`src/rtl/clk_div_pkg.sv`:
```
// Shared types and helpers for the multi-channel clock divider.
package clk_div_pkg;

    localparam int DIV_W_DEF = 16;

    typedef logic [DIV_W_DEF-1:0] div_t;

    typedef enum logic {
        CH_IDLE = 1'b0,
        CH_RUN  = 1'b1
    } ch_state_t;

    // Length of the high phase: odd divisors get the extra cycle high.
    function automatic div_t hi_len(input div_t d);
        logic [DIV_W_DEF:0] sum;
        sum = {1'b0, d} + (DIV_W_DEF+1)'(1);
        return sum[DIV_W_DEF:1];
    endfunction

endpackage

```
`src/rtl/clk_div_chan.sv`:
```
// One divider channel: phase counter, shadow divisor with boundary apply, registered outputs.
//   state   | meaning
//   CH_IDLE | channel disabled, counter parked at 0, outputs low
//   CH_RUN  | channel enabled, counting 0..div_run-1 (halted while div_run==0)
module clk_div_chan
    import clk_div_pkg::*;
#(
    parameter int DIV_W       = DIV_W_DEF,
    parameter int DEFAULT_DIV = 2
) (
    input  logic             clk_in,
    input  logic             rst_n,
    input  logic             en,
    input  logic             ld,
    input  logic [DIV_W-1:0] ld_div,
    output logic             clk_out,
    output logic             tick,
    output logic             upd_pending
);

    ch_state_t        state, state_nxt;
    logic [DIV_W-1:0] cnt, cnt_nxt;
    logic [DIV_W-1:0] div_run, div_run_nxt;
    logic [DIV_W-1:0] div_shadow, div_shadow_nxt;
    logic             pending, pending_nxt;
    logic             running, wrap, apply, live;
    logic             tick_nxt, clk_nxt;
    logic [DIV_W:0]   hi_sum;

    always_comb begin
        state_nxt      = state;
        cnt_nxt        = cnt;
        div_run_nxt    = div_run;
        div_shadow_nxt = div_shadow;
        pending_nxt    = pending;

        running = (state == CH_RUN) && (div_run != '0);
        wrap    = running && (cnt == div_run - DIV_W'(1));
        // Applying when idle or halted is safe: no period is in flight.
        apply   = (pending && wrap) || (state == CH_IDLE) || (div_run == '0);

        if (apply) begin
            div_run_nxt = div_shadow;
            pending_nxt = 1'b0;
        end
        // A write on an apply edge lands in the shadow for the next boundary.
        if (ld) begin
            div_shadow_nxt = ld_div;
            pending_nxt    = 1'b1;
        end

        case (state)
            CH_IDLE: begin
                cnt_nxt = '0;
                if (en) state_nxt = CH_RUN;
            end
            CH_RUN: begin
                if (!en) begin
                    state_nxt = CH_IDLE;
                    cnt_nxt   = '0;
                end else if (!running || wrap) begin
                    cnt_nxt = '0;
                end else begin
                    cnt_nxt = cnt + DIV_W'(1);
                end
            end
            default: begin
                state_nxt = CH_IDLE;
                cnt_nxt   = '0;
            end
        endcase

        hi_sum   = {1'b0, div_run_nxt} + (DIV_W+1)'(1);
        live     = (state_nxt == CH_RUN) && (div_run_nxt != '0);
        tick_nxt = live && (cnt_nxt == '0);
        clk_nxt  = live && (cnt_nxt < hi_sum[DIV_W:1]);
    end

    always_ff @(posedge clk_in) begin
        if (!rst_n) begin
            state       <= CH_IDLE;
            cnt         <= '0;
            div_run     <= DIV_W'(DEFAULT_DIV);
            div_shadow  <= DIV_W'(DEFAULT_DIV);
            pending     <= 1'b0;
            clk_out     <= 1'b0;
            tick        <= 1'b0;
            upd_pending <= 1'b0;
        end else begin
            state       <= state_nxt;
            cnt         <= cnt_nxt;
            div_run     <= div_run_nxt;
            div_shadow  <= div_shadow_nxt;
            pending     <= pending_nxt;
            clk_out     <= clk_nxt;
            tick        <= tick_nxt;
            upd_pending <= pending_nxt;
        end
    end

endmodule

```
`src/rtl/clk_div_multi.sv`:
```
// Multi-channel programmable clock divider: write decode plus one clk_div_chan per channel.
module clk_div_multi
    import clk_div_pkg::*;
#(
    parameter int NUM_CH      = 2,
    parameter int DIV_W       = DIV_W_DEF,
    parameter int DEFAULT_DIV = 2,
    localparam int CH_W       = (NUM_CH > 1) ? $clog2(NUM_CH) : 1
) (
    input  logic              clk_in,
    input  logic              rst_n,
    input  logic [NUM_CH-1:0] ch_en,
    input  logic              wr_en,
    input  logic [CH_W-1:0]   wr_ch,
    input  logic [DIV_W-1:0]  wr_div,
    output logic [NUM_CH-1:0] clk_out,
    output logic [NUM_CH-1:0] tick,
    output logic [NUM_CH-1:0] upd_pending
);

    logic [NUM_CH-1:0] ld;

    // Out-of-range channel numbers match no index and are dropped.
    for (genvar g = 0; g < NUM_CH; g++) begin : g_ch
        assign ld[g] = wr_en && (wr_ch == CH_W'(g));

        clk_div_chan #(
            .DIV_W       (DIV_W),
            .DEFAULT_DIV (DEFAULT_DIV)
        ) u_chan (
            .clk_in      (clk_in),
            .rst_n       (rst_n),
            .en          (ch_en[g]),
            .ld          (ld[g]),
            .ld_div      (wr_div),
            .clk_out     (clk_out[g]),
            .tick        (tick[g]),
            .upd_pending (upd_pending[g])
        );
    end

endmodule
```
`config.mk`:
```
export PLATFORM = ihp-sg13g2
export DESIGN_NAME = clk_div_multi
export DESIGN_NICKNAME = d
export VERILOG_FILES = /design/src/rtl/clk_div_pkg.sv /design/src/rtl/clk_div_chan.sv /design/src/rtl/clk_div_multi.sv
export SDC_FILE = /design/constraint.sdc
export NUM_CORES = 1
export LEC_CHECK = 0
export ABC_CLOCK_PERIOD_IN_PS = 7600
export BUFFER_PORTS_ARGS = -buffer_cell sg13g2_buf_2
export CORE_AREA = 24 24 247 250
export CTS_BUF_LIST = sg13g2_buf_8
export CTS_CLUSTER_SIZE = 7
export DETAILED_ROUTE_END_ITERATION = 6
export DIE_AREA = 0 0 271 274
export PLACE_DENSITY = 0.45
export SYNTH_ARGS = -nofsm -noshare
export SYNTH_HDL_FRONTEND = slang
export SYNTH_SLANG_ARGS = --single-unit
```
`constraint.sdc`:
```
create_clock -name clk_in -period 7.6 [get_ports clk_in]
set_input_delay 0.38 -clock clk_in [delete_from_list [all_inputs] [get_ports clk_in]]
set_output_delay 0.38 -clock clk_in [all_outputs]
set_load 0.02 [all_outputs]
```
Yosys cells after proc, flatten, opt, wreduce, memory -nomap -nowiden. Index checks and enable logic that the tools add are counted.

Add/sub/neg operators: 6. Equality and inequality tests: 2. Mux-type cells: 14. Bitwise gates (word level): 3. $lt $le $gt $ge: 2. Reductions and logical operators: 32.

Operators by type and width (number): $mux W16 (6); $logic_not A16 Y1 (4); $pmux W16 S2 (2); $reduce_bool A16 Y1 (4); $add A16 B1 Y17 const B (2); $add A16 B1 Y16 const B (2); $eq A16 B16 Y1 (2); $lt A16 B16 Y1 (2); $sub A16 B1 Y16 const B (2); $logic_and A1 B1 Y1 (14); $logic_or A1 B1 Y1 (6); $mux W1 (6); $reduce_bool A2 Y1 (2); $not A1 Y1 (3); $logic_not A1 Y1 (2).

Output and inout port bits: 6. Word-level logic and storage cells: 73. Bits of input ports: 22. Register bits: 104.

Logic depth before layout (Yosys ltp).
Depth in word-level cells: 10. Gate-level depth with buffers: 19. Depth with buffers taken out: 14.

By module. A second synthesis with hierarchy kept.

Cell total of the unflattened synthesis: 1038. Area, all modules: 14590.9 µm².

By module, submodules not included: clk_div_chan (g_ch[1].u_chan) (times used 1, cells each 520, area each 7344.5 µm², sequential area each 2547.4 µm²); clk_div_chan (g_ch[0].u_chan) (times used 1, cells each 516, area each 7224.6 µm², sequential area each 2547.4 µm²); clk_div_multi (times used 1, cells each 2, area each 21.8 µm², sequential area each 0.0 µm²).

Worst setup path after synthesis. No wires, ideal clock.

Kind: register to register. Start point: reg g_ch[0].u_chan.div_run[0]. End point: reg g_ch[0].u_chan.clk_out. Arrival time: 2.513 ns. Library setup time: 0.127 ns. Clock period less this slack: 2.641 ns. Required time: 7.473 ns. Path buffers: 5. Setup slack: 4.959 ns. Stages on the path, launching flop included: 20. Path through: dfrbpq_1 > buf_16 > nor4_2 > nand4_1 > mux2_1 > nor4_1 > and4_2 > a21oi_1 > buf_2 > mux2_1 > buf_2 > and3_1 > buf_8 > and3_2 > buf_8 > nand2_2 > a21o_1 > a221oi_1 > o21ai_1 > o21ai_1.

Cells in the longest elaborated chain, start to end: 10. Elaborated cells on any way between the ends: 20. Those cells by class: add/sub: 2; order compare: 1; eq/ne: 1; mux: 4; reduce/logical: 12.

Ends and longest elaborated chain: start: declaration (line clk_div_chan.sv:23) `logic [DIV_W-1:0] div_run, div_run_nxt;`; start signal: assignment (line clk_div_chan.sv:83) `div_run <= DIV_W'(DEFAULT_DIV);`; start signal: assignment (line clk_div_chan.sv:92) `div_run <= div_run_nxt;`; $sub A16 B1 Y16 / $reduce_bool A16 Y1 (equally long branches) (line clk_div_chan.sv:38, clk_div_chan.sv:37); $eq A16 B16 Y1 / $logic_and A1 B1 Y1 (equally long branches) (line clk_div_chan.sv:38, clk_div_chan.sv:37); $logic_and A1 B1 Y1 (line clk_div_chan.sv:38) `wrap = running && (cnt == div_run - DIV_W'(1));`; $logic_and A1 B1 Y1 (line clk_div_chan.sv:40) `apply = (pending && wrap) || (state == CH_IDLE) || (div_run == '0);`; $logic_or A1 B1 Y1 (2 in a row) (line clk_div_chan.sv:40); $mux W16 (line clk_div_chan.sv:42) `if (apply) begin`; $add A16 B1 Y17 / $reduce_bool A16 Y1 (equally long branches) (line clk_div_chan.sv:73, clk_div_chan.sv:74); $lt A16 B16 Y1 / $logic_and A1 B1 Y1 (equally long branches) (line clk_div_chan.sv:76, clk_div_chan.sv:74); $logic_and A1 B1 Y1 (*) (line clk_div_chan.sv:76) `clk_nxt = live && (cnt_nxt < hi_sum[DIV_W:1]);`; end signal: assignment (line clk_div_chan.sv:95) `clk_out <= clk_nxt;`; end: declaration (line clk_div_chan.sv:16) `output logic clk_out,`.

Every way passes the cells marked *; elsewhere a longest branch is shown, timed or not. A chain may end at the register's enable or synchronous reset.

Final worst setup path.
Start point: reg g_ch[1].u_chan.div_run[7]. End point: reg g_ch[1].u_chan.clk_out.

Cells in the longest elaborated chain, start to end: 10. Elaborated cells on any way between the ends: 20. Those cells by class: add/sub: 2; order compare: 1; eq/ne: 1; mux: 4; reduce/logical: 12.

Ends and longest elaborated chain (line): start: declaration (clk_div_chan.sv:23); start signal: assignment (clk_div_chan.sv:83); start signal: assignment (clk_div_chan.sv:92); $sub A16 B1 Y16 / $reduce_bool A16 Y1 (equally long branches) (clk_div_chan.sv:38, clk_div_chan.sv:37); $eq A16 B16 Y1 / $logic_and A1 B1 Y1 (equally long branches) (clk_div_chan.sv:38, clk_div_chan.sv:37); $logic_and A1 B1 Y1 (clk_div_chan.sv:38); $logic_and A1 B1 Y1 (clk_div_chan.sv:40); $logic_or A1 B1 Y1 (2 in a row) (clk_div_chan.sv:40); $mux W16 (clk_div_chan.sv:42); $add A16 B1 Y17 / $reduce_bool A16 Y1 (equally long branches) (clk_div_chan.sv:73, clk_div_chan.sv:74); $lt A16 B16 Y1 / $logic_and A1 B1 Y1 (equally long branches) (clk_div_chan.sv:76, clk_div_chan.sv:74); $logic_and A1 B1 Y1 (*) (clk_div_chan.sv:76); end signal: assignment (clk_div_chan.sv:95); end: declaration (clk_div_chan.sv:16).

Marks and branches as above.

==> results_dict.tcl <==
set metrics [dict create \
    cts_root_buf "buf_8" \
    drv_fanout 1 \
    synth_comb_area_leader "simple AND/OR/NAND/NOR gates" \
    end_kind "flop" \
    tightest_slew_ps 394.2 \
    drv_slew 0 \
    synth_area_mm2 0.01472 \
    ctsResizeCount 0 \
    run_status "finished, violations left" \
    cts_buffers 17 \
    ctsHoldBuffers 0 \
    cpPeakStageDelay_ps 350 \
    critPathMaxFanout 8 \
    dieWidth_um 271 \
    synth_most_common_cell "nand2_1" \
    die_h_um 274 \
    finalHoldViolCount 0 \
    ir_worst_vdd_mv 1.658 \
    setup_ws_ps 3989 \
    worst_path_most_repeated_cell "buf_1" \
    whs_ps 317.6 \
    synth_xor_area_share_pct 6.017 \
    critPathLaunchType "flop" \
    cp_slowest_cell "o21ai_1" \
    grtUsageTotal_pct 5.767 \
    pre_cts_ws_ps 3999 \
    antenna_found_initial 0 \
    dp_hpwl_mm 25.74 \
    taps 0 \
    busiest_layer "Metal2" \
    failed_checks "fanout limit" \
    grt_max_degree 17 \
    dpl.cell_count 1154 \
    drt_iter0_drc 353 \
    htreeDepth 4 \
    avgSynthCellArea_um2 13.77 \
    ys_top_cells_by_count "nand2_1 (107), dfrbpq_1 (104), a21oi_1 (93), nor2_1 (92), buf_1 (71)" \
    yosys_warnings 1 \
    port_buffers 27 \
    power_density_mw_per_mm2 77.94 \
    routabilityCongestion 0.4605 \
    start_util_pct 29.63 \
    grt_pass1_vias 7426 \
    ys_seq_area_share_pct 34.62 \
    tritoncts "done" \
    synth_area_leader_cell "dfrbpq_1" \
    synth_mux_area_share_pct 5.832 \
    critPathKind "flop to flop" \
    coreArea_mm2 0.04967 \
    synth_compound_area_share_pct 13.71 \
    finalClockSkew_ps 10.14 \
    finalNonFillerCells 1179 \
    critical_path_arrival_ps 3710 \
    crit_chain "buf_1 > or4_1 > nor4_1 > mux2_1 > nor4_2 > nand3_1 > o21ai_1 > buf_1 > buf_1 > buf_1 > and2_1 > a21o_1 > a221oi_1 > a221oi_1 > o21ai_1 > o21ai_1 > nand2_1 > a221oi_1" \
    clk_pin_slew_worst_paths_ps 40 \
    setup_viol 0 \
    netlist-cell-type-count 41 \
    cts.path.max_buffers 2 \
    leakage_uw 2.159 \
    yosys.area_share.simple_pct 31.14 \
    grt_util_metal3_pct 9.065 \
    antenna_left 0 \
    rows 59 \
    detail_route.wl_per_cell_um 27.09 \
    critPathRequiredTime_ps 7700 \
    postSynthCellCount 1069 \
    cts.sinks 104 \
    drv_cap 0 \
    synth_area_leaders "dfrbpq_1 (35%), a21oi_1 (5.7%), mux2_1 (5.3%)" \
    ys_seq_elements 104 \
    use_metal4_pct 0 \
    synth_top_area_share_pct 34.62 \
    use_metal2_pct 14.51 \
    hold_path.class "flop to flop" \
    pin_count 28 \
    slew_headroom_pct 84.28 \
    die_area_mm2 0.07425 \
    n_antenna_cell 0 \
    fmax_mhz 277.0 \
    firstDrtPassIters 4 \
    grt_pass1_wl_mm 50.23 \
    routed_wl_mm 31.94 \
    drc_errors 0 \
    final_core_util_pct 31.36 \
    rsz0062_at_grt "false" \
    num-nets-final 1195 \
    vias_per_cell 6.150 \
    period_share_pct 47.51 \
    cts_post_setup_buffers_inserted 0 \
    tns_ps 0 \
    grt-ovfl-total 0 \
    synth_flop_cell "dfrbpq_1" \
    area_delta_synth_final_pct 5.832 \
    drive_above_1_share_pct 5.089 \
    period_needed_ps 3611 \
    num_vias 7251 \
    clk-insertion-delay-late_ps 240 \
]
-- path summary, 6_finish.rpt --
check	startpoint	end	slack, ps	cells after the start
worst max-delay path	g_ch[1].u_chan.div_run[7]$_SDFF_PN0_	g_ch[1].u_chan.clk_out$_SDFF_PN0_	3990	18
worst max register to register	g_ch[1].u_chan.div_run[7]$_SDFF_PN0_	g_ch[1].u_chan.clk_out$_SDFF_PN0_	3990	18
worst min-delay path	g_ch[1].u_chan.div_shadow[15]$_SDFFE_PN0P_	g_ch[1].u_chan.div_shadow[15]$_SDFFE_PN0P_	320	2
worst min register to register	g_ch[1].u_chan.div_shadow[15]$_SDFFE_PN0P_	g_ch[1].u_chan.div_shadow[15]$_SDFFE_PN0P_	320	2
-- cell families after synthesis --
logic type             after synthesis
AND/OR/NAND/NOR                    507
AO/OA/AOI/OAI                      197
flip-flops                         104
buffers and inverters              153
other                                1
multiplexers                        46
XOR/XNOR                            61
-- critical path: cells and delay by family (launching register included) --
family	cells	cell delay, ps
muxes	1	230
buffers and inverters	4	750
DFF	1	210
AOI/OAI and AO/OA	7	1170
and+or+nand+nor	6	1100
-- final cells by class --
cell class / instances / area, um^2
fillers: 3419 / 34100
multi-input cells: 811 / 8344
flip-flops and latches: 104 / 5095
tie cells: 104 / 754.8
repair buffers: 84 / 658.6
clock buffers: 17 / 401.0
inverters: 51 / 277.6
clock inverters: 8 / 43.55
-- per-layer routing --
metal	part of all wire (%)	wire (um)	vias up
Metal5	0.0031	1	-
Metal4	1.5	468	2
Metal3	43	13820	99
Metal2	55	17650	3321
Metal1	-	-	3829
-- report_power, final --
part	total [uW]	switching [uW]	internal, uW
registers	769	12.1	757
clock network	322	153	167
logic	123	73.7	48.9
-- placed cells by master, fill, tap and decap left out, types with 20 or more instances in the layout --
master,instances
nand2b_1,50
inv_1,59
xnor2_1,41
xor2_1,20
buf_2,27
nand3_1,55
mux2_1,43
nor2_1,92
dfrbpq_1,104
nor3_1,31
a21oi_1,93
nand2_1,107
a221oi_1,24
o21ai_1,49
and2_1,48
buf_1,57
tiehi,104
-- sequential cells by signal (all words and copies together), names as in the netlist --
name	cells
g_ch.u_chan.upd_pending	2
g_ch.u_chan.div_shadow	32
g_ch.u_chan.div_run	32
g_ch.u_chan.clk_out	2
g_ch.u_chan.tick	2
g_ch.u_chan.cnt	32
g_ch.u_chan.state	2
-- stage by stage --
stage	power [uW]	instance area, um^2
6_report	1214	15570
3_5_place_dp	900.1	15130
4_1_cts	1225	15570
5_1_grt	1260	15570
2_1_floorplan	869.4	15460
3_3_place_gp	900.3	15130
Note: power is estimated with default switching activity, not from simulation.
